## config.mk

```make
export PLATFORM = asap7
export DESIGN_NAME = wr_recovery_ctrl
export DESIGN_NICKNAME = d
export VERILOG_FILES = /design/src/rtl/wr_recovery_ctrl.sv
export SDC_FILE = /design/constraint.sdc
export NUM_CORES = 1
export LEC_CHECK = 0
export ABC_CLOCK_PERIOD_IN_PS = 1140
export BUFFER_PORTS_ARGS = -buffer_cell BUFx2_ASAP7_75t_R
export CORE_MARGIN = 1
export CORE_UTILIZATION = 35
export CORNER = TC
export CTS_BUF_LIST = BUFx8_ASAP7_75t_R
export DETAILED_ROUTE_END_ITERATION = 10
export GPL_TIMING_DRIVEN = 0
export PLACE_DENSITY = 0.53
export RECOVER_POWER = 25
export SETUP_SLACK_MARGIN = 2.0
export SYNTH_ARGS = -nofsm -noshare
export SYNTH_HDL_FRONTEND = slang
export SYNTH_SLANG_ARGS = --single-unit
```

## constraint.sdc

```tcl
# times in ps, capacitances in fF
create_clock -name clk_i -period 1140 [get_ports clk_i]
set_clock_uncertainty 5 [all_clocks]
set_input_delay 114 -clock clk_i [delete_from_list [all_inputs] [get_ports clk_i]]
set_output_delay 114 -clock clk_i [all_outputs]
set_load 3 [all_outputs]
```

## src/rtl/wr_recovery_ctrl.sv

```systemverilog
// Recovery sequencer for the AXI write monitor: isolates, drains and
// resets the slave, then flushes the transaction tables and waits for SW.
module wr_recovery_ctrl #(
    parameter int unsigned MaxWrTxns   = 8,
    parameter int unsigned DrainCycles = 1024,
    parameter int unsigned RstCycles   = 16
) (
    input  logic       clk_i,
    input  logic       rst_ni,
    input  logic       reset_req_i,
    input  logic       irq_clear_i,
    input  logic       aw_valid_i,
    input  logic       aw_ready_i,
    input  logic [7:0] aw_len_i,
    input  logic       w_valid_i,
    input  logic       w_ready_i,
    input  logic       b_valid_i,
    input  logic       b_ready_i,
    output logic       gate_aw_o,
    output logic       gate_w_o,
    output logic       slv_rst_no,
    output logic       txn_clear_o,
    output logic       drain_timeout_o,
    output logic       busy_o,
    output logic [2:0] state_o
);

    localparam int unsigned OutW  = $clog2(MaxWrTxns + 1);
    localparam int unsigned OwedW = $clog2(MaxWrTxns * 256 + 1);
    localparam int unsigned TmrW  = $clog2(DrainCycles + 1);
    localparam int unsigned RcW   = $clog2(RstCycles + 1);

    localparam logic [OutW-1:0] OutMax  = OutW'(MaxWrTxns);
    localparam logic [TmrW-1:0] TmrLoad = TmrW'(DrainCycles);
    localparam logic [RcW-1:0]  RcLast  = RcW'(RstCycles - 1);

    typedef enum logic [2:0] {
        ST_IDLE    = 3'd0,
        ST_ISOLATE = 3'd1,
        ST_DRAIN   = 3'd2,
        ST_RESET   = 3'd3,
        ST_CLEAR   = 3'd4,
        ST_WAIT_SW = 3'd5
    } state_e;

    state_e state_q;
    state_e state_d;

    logic aw_hs;
    logic w_hs;
    logic b_hs;
    logic count_en;

    logic [OutW-1:0]  out_cnt;
    logic [OutW-1:0]  out_nxt;
    logic [OwedW-1:0] beats_owed;
    logic [OwedW-1:0] owed_nxt;
    logic [OwedW:0]   owed_add;
    logic [OwedW:0]   owed_sum;

    logic [TmrW-1:0] tmr_q;
    logic            tmr_last;
    logic            tmr_load;
    logic [RcW-1:0]  rcnt_q;
    logic            rst_last;

    logic timeout_q;
    logic set_timeout;
    logic clr_timeout;

    assign aw_hs    = aw_valid_i & aw_ready_i;
    assign w_hs     = w_valid_i & w_ready_i;
    assign b_hs     = b_valid_i & b_ready_i;
    assign count_en = (state_q != ST_RESET);

    // The timer is "reaching zero" in the cycle it holds one.
    assign tmr_last = (tmr_q <= TmrW'(1));
    assign rst_last = (rcnt_q == RcLast);

    // Outstanding-transaction count, saturating at both ends.
    always_comb begin
        out_nxt = out_cnt;
        if (count_en) begin
            if (aw_hs && !b_hs && out_cnt != OutMax) begin
                out_nxt = out_cnt + 1'b1;
            end else if (!aw_hs && b_hs && out_cnt != '0) begin
                out_nxt = out_cnt - 1'b1;
            end
        end
    end

    // Owed W beats: add the burst length, retire one per W beat.
    always_comb begin
        owed_add = '0;
        owed_sum = {1'b0, beats_owed};
        owed_nxt = beats_owed;
        if (count_en) begin
            if (aw_hs) begin
                owed_add = (OwedW+1)'(aw_len_i) + 1'b1;
            end
            owed_sum = {1'b0, beats_owed} + owed_add;
            if (w_hs && owed_sum != '0) begin
                owed_sum = owed_sum - 1'b1;
            end
            if (owed_sum[OwedW]) begin
                owed_nxt = '1;
            end else begin
                owed_nxt = owed_sum[OwedW-1:0];
            end
        end
    end

    // Counter registers; cleared on the final slave-reset cycle.
    always_ff @(posedge clk_i) begin
        if (!rst_ni) begin
            out_cnt    <= '0;
            beats_owed <= '0;
        end else if (state_q == ST_RESET && rst_last) begin
            out_cnt    <= '0;
            beats_owed <= '0;
        end else begin
            out_cnt    <= out_nxt;
            beats_owed <= owed_nxt;
        end
    end

    // State register.
    always_ff @(posedge clk_i) begin
        if (!rst_ni) begin
            state_q <= ST_IDLE;
        end else begin
            state_q <= state_d;
        end
    end

    // Next-state logic; a clean drain takes priority over expiry.
    always_comb begin
        state_d     = state_q;
        set_timeout = 1'b0;
        clr_timeout = 1'b0;
        case (state_q)
            ST_IDLE: begin
                if (reset_req_i) begin
                    state_d = ST_ISOLATE;
                end
            end
            ST_ISOLATE: begin
                if (owed_nxt == '0) begin
                    state_d = ST_DRAIN;
                end else if (tmr_last) begin
                    state_d     = ST_RESET;
                    set_timeout = 1'b1;
                end
            end
            ST_DRAIN: begin
                if (out_nxt == '0) begin
                    state_d = ST_RESET;
                end else if (tmr_last) begin
                    state_d     = ST_RESET;
                    set_timeout = 1'b1;
                end
            end
            ST_RESET: begin
                if (rst_last) begin
                    state_d = ST_CLEAR;
                end
            end
            ST_CLEAR: begin
                state_d = ST_WAIT_SW;
            end
            ST_WAIT_SW: begin
                if (irq_clear_i && !reset_req_i) begin
                    state_d     = ST_IDLE;
                    clr_timeout = 1'b1;
                end
            end
            default: begin
                state_d = ST_IDLE;
            end
        endcase
    end

    assign tmr_load = ((state_d == ST_ISOLATE) && (state_q != ST_ISOLATE)) ||
                      ((state_d == ST_DRAIN) && (state_q != ST_DRAIN));

    // Drain timer: reloads on entry to ISOLATE or DRAIN, counts down there.
    always_ff @(posedge clk_i) begin
        if (!rst_ni) begin
            tmr_q <= '0;
        end else if (tmr_load) begin
            tmr_q <= TmrLoad;
        end else if ((state_q == ST_ISOLATE || state_q == ST_DRAIN) &&
                     tmr_q != '0) begin
            tmr_q <= tmr_q - 1'b1;
        end
    end

    // Slave-reset length counter, idle at zero outside RESET.
    always_ff @(posedge clk_i) begin
        if (!rst_ni) begin
            rcnt_q <= '0;
        end else if (state_q == ST_RESET && !rst_last) begin
            rcnt_q <= rcnt_q + 1'b1;
        end else begin
            rcnt_q <= '0;
        end
    end

    // Sticky timeout flag, held until software releases the block.
    always_ff @(posedge clk_i) begin
        if (!rst_ni) begin
            timeout_q <= 1'b0;
        end else if (set_timeout) begin
            timeout_q <= 1'b1;
        end else if (clr_timeout) begin
            timeout_q <= 1'b0;
        end
    end

    // Moore output decode from the registered state.
    always_comb begin
        gate_aw_o   = 1'b0;
        gate_w_o    = 1'b0;
        slv_rst_no  = 1'b1;
        txn_clear_o = 1'b0;
        case (state_q)
            ST_ISOLATE: begin
                gate_aw_o = 1'b1;
            end
            ST_DRAIN, ST_WAIT_SW: begin
                gate_aw_o = 1'b1;
                gate_w_o  = 1'b1;
            end
            ST_RESET: begin
                gate_aw_o  = 1'b1;
                gate_w_o   = 1'b1;
                slv_rst_no = 1'b0;
            end
            ST_CLEAR: begin
                gate_aw_o   = 1'b1;
                gate_w_o    = 1'b1;
                txn_clear_o = 1'b1;
            end
            default: begin
                gate_aw_o = 1'b0;
            end
        endcase
    end

    assign busy_o          = (state_q != ST_IDLE);
    assign state_o         = state_q;
    assign drain_timeout_o = timeout_q;

endmodule

```

**Yosys cells after proc, flatten, opt, wreduce, memory -nomap -nowiden**

Cells that the tools add are included.

- Muxes and demuxes: 30
- Add/sub/neg operators: 7
- Equal/unequal tests: 12
- $lt $le $gt $ge: 1
- Reductions and logical operators: 31
- Bitwise operators: 4

Operators by type and width:

| operator | number |
|---|---|
| two-way mux 13 bit | 3 |
| two-way mux 12 bit | 2 |
| two-way mux 11 bit | 2 |
| two-way mux 3 bit | 6 |
| one-hot mux 3 bit (6 select lines) | 1 |
| adder 12 x 13 -> 13 bit | 1 |
| nonzero test 13 bit | 1 |
| subtractor 13 x 1 -> 13 bit (second input constant) | 1 |
| logical NOT 12 bit | 1 |
| two-way mux 4 bit | 3 |
| <= comparator 11 x 1 -> 1 bit (second input constant) | 1 |
| logical AND 1 bit | 11 |
| two-way mux 1 bit | 11 |
| nonzero test 11 bit | 1 |
| subtractor 11 x 1 -> 11 bit (second input constant) | 1 |
| adder 8 x 1 -> 9 bit (second input constant) | 1 |
| equality test 3 x 2 -> 1 bit (second input constant) | 3 |
| two-way mux 9 bit | 1 |
| equality test 3 x 1 -> 1 bit (second input constant) | 2 |
| equality test 3 bit (second input constant) | 2 |
| != test 3 x 2 -> 1 bit (second input constant) | 2 |
| adder 5 x 1 -> 5 bit (second input constant) | 1 |
| equality test 5 x 4 -> 1 bit (second input constant) | 1 |
| OR reduction 5 bit | 1 |
| 17 further kinds | 25 |

- Bits of input ports: 18
- Word-level logic and storage cells: 92
- Bits in registers: 36

**Logic depth before layout (Yosys ltp)**

Gate-level depths: netlist of the first run.

- Word-level depth: 17
- Gate-level depth with buffers: 20
- Depth with buffers taken out: 16

**Worst setup path after synthesis of the first run**

OpenSTA, ideal clock, no wires.

- Path kind: input -> register
- Start point: input aw_valid_i
- End point: register tmr_q[4]
- Path buffers: 3
- Data arrival time: 746.0 ps
- Path slack: 384.0 ps
- Stages on the path: 19
- Required time: 1130.0 ps
- Cell sequence: NAND2x2 BUFx3 BUFx2 NOR3x1 FAx1 AO21x1 OA22x2 AO211x2 AND3x1 XOR2x2 AND4x2 AND4x1 XNOR2x2 AO32x1 OR5x1 OR5x1 OA211x2 BUFx6f AND2x4

- Word-level cells in the longest chain between the ends: 17
- Elaborated cells between the ends (all ways): 30
- Those cells by class: add/sub: 2; eq/ne: 2; mux: 12; bitwise: 1; reduce/logical: 13

Ends and longest elaborated chain:

| what | line | source |
|---|---|---|
| start: declaration | 12 | `input logic aw_valid_i,` |
| AND 1 bit (*) | 71 | `assign aw_hs = aw_valid_i & aw_ready_i;` |
| branches (longest 11 deep; another with adder 12 x 13 -> 13 bit) | n/a |  |
| one-hot mux 3 bit (6 select lines) (*) | 141 | `case (state_q)` |
| equality test 3 x 1 -> 1 bit / equality test 3 x 2 -> 1 bit (equally long branches) | 183, 184 |  |
| logical AND 1 bit, on equally long branches | 183, 184 |  |
| logical OR 1 bit (*) | 183 | `assign tmr_load = ((state_d == ST_ISOLATE) && (state_q != ST_ISOLATE)) \|\|` |
| OR reduction 2 bit (no line) (*) | n/a |  |
| end signal: assignment | 191 | `tmr_q <= TmrLoad;` |
| end signal: assignment | 194 | `tmr_q <= tmr_q - 1'b1;` |
| end: declaration | 61 | `logic [TmrW-1:0] tmr_q;` |

Mark *: on every way between the ends. The select of a mux whose other input is x is not followed.
A chain may end at the register's enable or synchronous reset.

**Worst setup path in the final report of the first run**

- Start point: input aw_valid_i
- End point: register tmr_q[9]

Same word-level chain as after synthesis.

==> results of run 1 <==
## registers in the layout, summed over array words and instances, names as in the netlist
name             cells
beats_owed          12
tmr_q               11
rcnt_q               5
out_cnt              4
state_o              3
drain_timeout_o      1
## final cells by class
type	count	area, um2
Buffer	24	2.07
Fill cell	687	82.6
Clock inverter	2	0.102
Sequential cell	36	10.5
Tap cell	86	2.51
Timing Repair Buffer	22	1.60
Inverter	30	1.31
Multi-Input combinational cell	306	34.4
Clock buffer	5	0.875
## how the worst max path moves through the flow
stage                    start  endpoint  slack [ps]  depth (start not counted)
CTS                 aw_valid_i  tmr_q[9]         359                         20
finish              aw_valid_i  tmr_q[9]         358                         20
global placement    aw_valid_i  tmr_q[9]         311                         20
detailed placement  aw_valid_i  tmr_q[9]         309                         20
global route        aw_valid_i  tmr_q[9]         337                         20
floorplan           aw_valid_i  tmr_q[4]         384                         19
## through the flow
step                utilization [%]  worst slack [ps]  hold slack [ps]
floorplan                         -               384             57.1
global placement               38.5               311             58.7
detailed placement             38.5               309             58.9
CTS                            39.3               359             59.7
global route                   39.3               337             65.0
finish                         39.3               358             59.3
## power by group through the flow
stage	Sequential, mW	Combinational (mW)	Clock (mW)
6_report	0.0601	0.134	0.0277
5_1_grt	0.0607	0.140	0.0298
4_1_cts	0.0600	0.134	0.0285
3_5_place_dp	0.0612	0.134	0
3_3_place_gp	0.0613	0.133	0
2_1_floorplan	0.0598	0.119	0
## worst min-delay path, stage by stage (launching register included)
cell	delay (ps)
DFFHQNx1	48
INVx1	12
AND4x1	17
## layer usage
layer / up-vias / share of wire (%) / routed length [um]
M1: 1478 / - / -
M2: 1932 / 43 / 389
M3: 118 / 51 / 460
M4: 16 / 4.4 / 40
M5: 0 / 2.1 / 19
M6: 0 / 0 / 0
M7: - / 0 / 0
## cell usage in the layout, fill, tap and decap left out, types with 16 or more instances in the layout
cell type	n
OR3x1	24
AND3x1	27
INVx1	31
XNOR2x2	20
AND2x2	23
NAND2x1	26
OA21x2	21
AND4x1	19
BUFx2	40
AO21x1	16
DFFHQNx1	36
## kinds of logic after synthesis
logic type	count (synthesis)	synth area share (%)
DFF	36	21.7
xor gates and xnor gates	32	10.7
buffers and inverters	54	7.00
and+or+nand+nor	177	35.5
AOI/OAI and AO/OA	94	24.2
adders and majority gates	3	0.966
==> results.json, run 1 <==
{
  "min_path_cells": 2,
  "use_m3_pct": 12.4,
  "final.period_utilization_pct": 68.6,
  "top_usage_layer": "M2",
  "yosys-top-cells-count": "DFFHQNx1 (36), INVx1 (30), AND3x1 (27)",
  "grt_pass1_vias": 3312,
  "combPwrFrac_pct": 60.4,
  "status": "complete, no violations",
  "drv_slew": 0,
  "first_iter_violations": 94,
  "area_growth_pct": 10.5,
  "hold_class": "flop to flop",
  "rows": 43,
  "cts.sinks": 36,
  "crit_buf_inv": 4,
  "synth_ff_type": "DFFHQNx1",
  "io_pins": 27,
  "max_freq_mhz": 1280,
  "hold_path_startpoint": "rcnt_q[4]",
  "finalPower_uw": 222,
  "cts_setup_buffers": 0,
  "tightest_slew_ps": 68.5,
  "routed_wl_um": 910,
  "clk_path_buf_depth": 2,
  "placed_cells_incl_taps": 504,
  "use_m2_pct": 13.3,
  "synth.distinct_cells": 42,
  "gr-usage-m4_pct": 1.14,
  "die-width_um": 13.7,
  "die_y_um": 13.7,
  "power.density_nw_per_um2": 4150,
  "grt_start_max_net_pins": 11,
  "hold_path_end": "rcnt_q[4]",
  "coreArea_um2": 136,
  "internal-power_uw": 135,
  "finalSetupTns_ps": 0,
  "gr-usage-all-layers_pct": 5.90,
  "p_sw_uw": 86.3,
  "synth.largest_area_cell": "DFFHQNx1",
  "dp_hpwl_um": 752,
  "yosysWarnings": 1,
  "postCtsHoldBufs": 0,
  "start_kind": "input pin",
  "clock-root-buffer": "BUFx8",
  "worstPathRequired_ps": 1179,
  "max_cap_viol_count": 0,
  "design.die.area_um2": 189,
  "post_route_cells_drive_above_1_share_pct": 39.3,
  "yosysMostFrequentCell": "DFFHQNx1",
  "ys_seq_elements": 36,
  "fin_crit_ps": 782,
  "arrival_ps": 820,
  "irDropWorstVdd_mv": 1.13,
  "gp_congestion": 0.542,
  "clk_pin_slew_ps": 15,
  "path_delay_family": "simple AND/OR/NAND/NOR gates",
  "max_stage_delay_ps": 61,
  "slowest_stage": "OR5x1",
  "cts_tree": "built",
  "wl_per_cell_um": 1.78,
  "fin_area_um2": 53.4,
  "synthTopCellsByArea": "DFFHQNx1 (22%), XNOR2x2 (6.6%), AND3x1 (4.9%)",
  "syn_area_um2": 48.3,
  "numCtsBuffers": 5,
  "r2r_end": "tmr_q[9]",
  "synthCells": 396,
  "power_leakage_nw": 48.1,
  "final_cell_count_no_fill": 511,
  "worst-r2r-cell-count": 16,
  "detail_route.first_pass.iterations": 3,
  "yosysTopAreaCellShare_pct": 21.7,
  "finalHoldViolCount": 0,
  "async_reset_ff_share_pct": 0,
  "critPathMaxFanout": 10,
  "reg2reg_from": "beats_owed[0]",
  "synth_area_per_cell_um2": 0.122,
  "p_clk_share_pct": 12.5,
  "relSlewSlack_pct": 78.6,
  "synth_fp_nets": 415,
  "n_antenna_cell": 0,
  "io_buffers": 22,
  "post_cts_resized": 0,
  "r2r_slack_ps": 480,
  "critical_path_class": "input pin to flop",
  "drc": 0,
  "vias": 3544,
  "pwr-share-seq_pct": 27.1,
  "seq_area_frac_synth_pct": 21.7,
  "sw_frac_of_total_pct": 38.9,
  "rsz0062_at_grt": "no",
  "place_area_um2": 52.4,
  "htreeDepth": 2,
  "start_util_pct": 35.5,
  "end_kind": "flop",
  "vias_per_cell": 6.94,
  "grt_first_pass_wirelength_mm": 1.51,
  "worstPathCellList": "BUFx2 > NAND2x2 > BUFx3 > BUFx2 > NOR3x1 > FAx1 > AO21x1 > OA22x2 > AO211x2 > AND3x1 > XOR2x2 > AND4x2 > AND4x1 > XNOR2x2 > AO32x1 > OR5x1 > OR5x1 > OA211x2 > BUFx6f > AND2x4",
  "fin_nets": 444,
  "ant_nets": 0,
  "grt-ovfl-total": 0,
  "setup_viol": 0,
  "clock_latency_ps": 47
}
(Power assumes the default switching activity.)
==> inputs of run 2 (changes only) <==
Settings changed: ABC_AREA set to 1, ABC_CLOCK_PERIOD_IN_PS 1140 to 797.
Clock period 1140 ps to 797 ps, I/O delays scaled along.
==> run 2 against run 1 <==
Count of clock-buffer cells in the layout increased by 2; worst hold slack got worse by 10 ps; power increased by 100%; synthesized cell count increased by 20%; non-clock buffer count decreased by 13; core utilization about the same; critical endpoint is now tmr_q[5]; largest power group unchanged.
==> results.json, run 2 <==
{
  "design.die.area_um2": 211,
  "post_route_cells_drive_above_1_share_pct": 24.9,
  "yosysTopAreaCellShare_pct": 19.1,
  "area_growth_pct": 10.6,
  "cts_tree": "built",
  "grt-ovfl-total": 0,
  "gp_congestion": 0.556,
  "wl_per_cell_um": 1.58,
  "status": "complete, no violations",
  "routed_wl_um": 947,
  "setup_viol": 0,
  "vias_per_cell": 6.10,
  "clock-root-buffer": "BUFx8",
  "synth.largest_area_cell": "DFFHQNx1",
  "synthTopCellsByArea": "DFFHQNx1 (19%), OAI21x1 (11%), NOR2x1 (8.8%)",
  "die-width_um": 14.5,
  "clk_pin_slew_ps": 15,
  "max_cap_viol_count": 0,
  "start_kind": "input pin",
  "clk_path_buf_depth": 2,
  "startpoint": "aw_valid_i",
  "yosys-top-cells-count": "INVx1 (84), NOR2x1 (55), OAI21x1 (51)",
  "ys_seq_elements": 36,
  "dpl_worst_slack_ps": 42.5,
  "coreArea_um2": 155,
  "yosysWarnings": 1,
  "max_freq_mhz": 1430,
  "critical_path_class": "input pin to flop",
  "hold_path_startpoint": "rst_ni",
  "io_pins": 27,
  "first_iter_violations": 71,
  "yosysMostFrequentCell": "INVx1",
  "slowest_stage": "FAx1",
  "detail_route.first_pass.iterations": 4,
  "arrival_ps": 729,
  "grt_start_max_net_pins": 11,
  "mostFrequentLayoutCells": "INVx1 (84), NOR2x1 (55), OAI21x1 (51)",
  "io_buffers": 26,
  "end_kind": "flop",
  "setup_slack_ps": 96.7,
  "start_util_pct": 35.5,
  "final_cell_count_no_fill": 599,
  "post_cts_resized": 0,
  "fin_crit_ps": 700,
  "die_y_um": 14.5,
  "fin_area_um2": 60.8,
  "final_common_cell": "INVx1",
  "htreeDepth": 2,
  "gr-usage-all-layers_pct": 5.72,
  "clock_latency_ps": 47,
  "worstPathCellList": "BUFx2 > NAND2x2 > NOR3x1 > FAx1 > INVx1 > NOR2x1 > NAND2x1 > NOR2x1 > AND2x2 > NAND2x1 > NOR2x2 > NAND3x2 > OAI21x1 > NAND2x1 > AOI21x1 > AOI21x1 > NOR2x1 > NAND2x1 > OAI21x1 > AOI21x1 > OAI21x1 > BUFx10 > NOR3x2",
  "cts_setup_buffers": 0,
  "placed_cells_incl_taps": 592,
  "synth_ff_type": "DFFHQNx1",
  "seq_area_um2": 10.5,
  "async_reset_ff_share_pct": 0,
  "largest_reg_flops": 12,
  "final.period_utilization_pct": 87.9,
  "max_stage_delay_ps": 78,
  "synth_area_per_cell_um2": 0.116,
  "vias": 3654,
  "power_leakage_nw": 50.1,
  "multi_input_area_um2": 40.1,
  "fillers": 807,
  "relSlewSlack_pct": 63.9,
  "top_regs": "beats_owed (12), tmr_q (11), rcnt_q (5)",
  "n_antenna_cell": 0,
  "synthCells": 474,
  "synth.distinct_cells": 29,
  "rows": 46,
  "critPathMaxFanout": 10,
  "reg2reg_from": "beats_owed[0]",
  "worstPathRequired_ps": 825,
  "postCtsHoldBufs": 0,
  "tightest_slew_ps": 116,
  "irDropWorstVdd_mv": 2.07,
  "rsz0062_at_grt": "no",
  "fin_nets": 526,
  "syn_area_um2": 55.0,
  "hold_class": "input pin to flop",
  "numCtsBuffers": 5,
  "seq_area_frac_synth_pct": 19.1,
  "drv_slew": 0,
  "grt_first_pass_wirelength_mm": 1.59,
  "dp_hpwl_um": 806,
  "power.density_nw_per_um2": 7320,
  "drc": 0,
  "ant_nets": 0,
  "synth_fp_nets": 493,
  "place_area_um2": 59.5,
  "finalHoldViolCount": 0,
  "cts.sinks": 36,
  "top_register": "beats_owed",
  "finalSetupTns_ps": 0,
  "cpMostUsedCell": "NAND2x1",
  "grt_pass1_vias": 3588
}
==> run 2: area by class of cell <==
class	count	share of cell area, %
buffer	7	1.06
sequential	36	17.3
tap	92	4.41
timing repair buffer	26	3.12
inverter	85	6.17
clock buffer	7	2.02
multi-input combinational	346	66.0
==> run 2: where the power goes <==
| part | leakage, nW | total [mW] | switching, mW | internal [mW] |
|---|---|---|---|---|
| combinational | 40.4 | 0.302 | 0.175 | 0.127 |
| clock | 1.67 | 0.0478 | 0.0181 | 0.0297 |
| sequential | 8.00 | 0.0948 | 0.0129 | 0.0819 |
| total | 50.1 | 0.445 | 0.206 | 0.239 |
==> run 2: worst paths after layout <==
check	cells past startpoint	slack, ps	end
setup / recovery	23	97	tmr_q[5]
hold reg to reg	1	58	rcnt_q[2]
setup reg to reg	21	119	tmr_q[5]
hold / removal	2	49	state_o[0]
==> run 2: cell families (layout without fill, tap and decap cells) <==
logic type | after synthesis | count (layout) | share of synthesized area, %
AOI/OAI and AO/OA | 115 | 115 | 23.8
xor gates and xnor gates | 27 | 27 | 7.88
adders and majority gates | 1 | 1 | 0.371
buffers and inverters | 92 | 125 | 7.98
DFF | 36 | 36 | 19.1
and+or+nand+nor | 203 | 203 | 40.8
==> run 2: critical path: cells and delay by family <==
kind / cells / cell delay, ps
buf+inv: 3 / 92
simple gates: 13 / 332
compound gates: 6 / 134
fa+ha+maj: 1 / 78
==> run 2: per-layer routing <==
| layer | wire length [um] | track usage [%] |
|---|---|---|
| M7 | 0 | 0 |
| M3 | 480 | 12.1 |
| M2 | 414 | 13.1 |
| M6 | 0 | 0 |
| M4 | 27 | 1.09 |
| M5 | 24 | 1.31 |
==> run 2: per-stage QoR <==
stage / total power [mW] / hold WS (ps) / utilization, %
finish: 0.445 / 49.0 / 39.2
global route: 0.464 / 47.5 / 39.2
CTS: 0.449 / 47.8 / 39.2
detailed placement: 0.401 / 58.5 / 38.4
global placement: 0.400 / 57.3 / 38.4
floorplan: 0.371 / 55.9 / -
==> inputs of run 3 (changes only) <==
Settings changed: PLACE_DENSITY 0.53 to 0.51.
==> run 3 against run 2 <==
Wire length rose by 0.11%; non-clock buffer count did not move; largest cell class unchanged; final cell count fell by 0.33%; sequential power barely moved; power fell by 2.1%; design area fell by 0.58%; global-route usage barely moved; clock power fell by 19%.
==> results.json, run 3 (same netlist as run 2, synthesis figures left out) <==
{
  "max_freq_mhz": 1430,
  "start_util_pct": 35.5,
  "postCtsHoldBufs": 0,
  "setup.worst_path.end": "tmr_q[0]",
  "irDropWorstVdd_mv": 2.36,
  "routed_wl_um": 948,
  "die-width_um": 14.5,
  "drv_slew": 0,
  "finalHoldViolCount": 0,
  "ant_nets": 0,
  "clock-root-buffer": "BUFx8",
  "vias_per_cell": 6.08,
  "placed_cells_incl_taps": 592,
  "end_kind": "flop",
  "fin_crit_ps": 700,
  "top_register": "beats_owed",
  "cts.sinks": 36,
  "clk_pin_slew_ps": 14,
  "n_antenna_cell": 0,
  "critPathMaxFanout": 10,
  "final.period_utilization_pct": 87.8,
  "post_cts_resized": 0,
  "grt_first_pass_wirelength_mm": 1.60,
  "vias": 3627,
  "io_buffers": 26,
  "final_common_cell": "INVx1",
  "rows": 46,
  "power.density_nw_per_um2": 7210,
  "rsz0062_at_grt": "no",
  "cts_tree": "built",
  "gr-usage-all-layers_pct": 5.74,
  "r2r_end": "tmr_q[0]",
  "gp_congestion": 0.538,
  "startpoint": "aw_valid_i",
  "mostFrequentLayoutCells": "INVx1 (84), NOR2x1 (55), OAI21x1 (51)",
  "finalSetupTns_ps": 0,
  "grt_start_max_net_pins": 11,
  "power_leakage_nw": 49.6,
  "worstPathRequired_ps": 825,
  "io_pins": 27,
  "grt-ovfl-total": 0,
  "wl_per_cell_um": 1.59,
  "clock_latency_ps": 47,
  "reg2reg_from": "beats_owed[0]",
  "final_cell_count_no_fill": 597,
  "fin_nets": 526,
  "tightest_slew_ps": 117,
  "setup_viol": 0,
  "detail_route.first_pass.iterations": 4,
  "die_y_um": 14.5,
  "arrival_ps": 727,
  "largest_reg_flops": 12,
  "fillers": 804,
  "numCtsBuffers": 5,
  "first_iter_violations": 55,
  "post_route_cells_drive_above_1_share_pct": 24.6,
  "coreArea_um2": 155,
  "status": "complete, no violations",
  "area_growth_pct": 9.92,
  "top_regs": "beats_owed (12), tmr_q (11), rcnt_q (5)",
  "start_kind": "input pin",
  "critical_path_class": "input pin to flop",
  "hold_class": "input pin to flop",
  "grt_pass1_vias": 3563,
  "worst-r2r-cell-count": 21,
  "drc": 0,
  "cts_setup_buffers": 0,
  "htreeDepth": 2,
  "design.die.area_um2": 211,
  "max_cap_viol_count": 0,
  "relSlewSlack_pct": 63.6,
  "dp_hpwl_um": 805,
  "clk_path_buf_depth": 2,
  "r2r_slack_ps": 117
}
## run 3: changes by cell type in the layout (fill, tap and decap cells not counted), sizes merged
cell,delta
BUF,-2
## run 3: final cells by class
class	instances	area (um2)	area share [%]
multi-input combinational	346	40.1	66.3
sequential	36	10.5	17.4
clock buffer	5	0.875	1.45
tap	92	2.68	4.44
buffer	7	0.642	1.06
inverter	85	3.75	6.20
timing repair buffer	26	1.90	3.14
## run 3: routing by layer
metal,track usage [%],vias to the layer above,wire [um]
M1,-,1573,-
M2,13.1,1936,405
M3,12.0,84,479
M4,1.05,34,35
M5,1.45,0,28
M6,0,0,0
M7,0,-,0
## run 3: worst min path at each step
stage              start    endpoint  depth (start not counted)
2_1_floorplan  rcnt_q[2]   rcnt_q[2]                          1
3_3_place_gp   rcnt_q[2]   rcnt_q[2]                          1
3_5_place_dp   rcnt_q[2]   rcnt_q[2]                          1
4_1_cts           rst_ni  state_o[2]                          2
5_1_grt           rst_ni  state_o[2]                          2
6_report          rst_ni  state_o[2]                          2
## run 3: where the power goes
| group | switching [mW] | internal [mW] |
|---|---|---|
| clock network | 0.0171 | 0.0214 |
| logic | 0.175 | 0.127 |
| registers | 0.0128 | 0.0819 |
## run 3: per-stage QoR
stage	worst slack [ps]	util [%]	power [mW]	hold WS (ps)	instance area (um2)
floorplan	143	-	0.371	55.9	55.0
global placement	42.5	38.4	0.400	57.6	59.5
detailed placement	41.6	38.4	0.401	57.7	59.5
finish	97.2	39.0	0.436	49.5	60.4
CTS	94.6	39.0	0.440	49.2	60.4
global route	66.4	39.0	0.455	49.2	60.4
## run 3: worst max-delay path, stage by stage
cell and delay (ps):
BUFx2 19, NAND2x2 31, NOR3x1 40, FAx1 81
INVx1 41, NOR2x1 27, NAND2x1 24, NOR2x1 24
AND2x2 28, NAND2x1 26, NOR2x2 24, NAND3x2 21
OAI21x1 46, NAND2x1 31, OAI21x1 19, AOI21x1 20
NOR2x1 18, NAND2x1 21, OAI21x1 13, AOI21x1 23
OAI21x1 15, BUFx10 34, NOR3x2 13
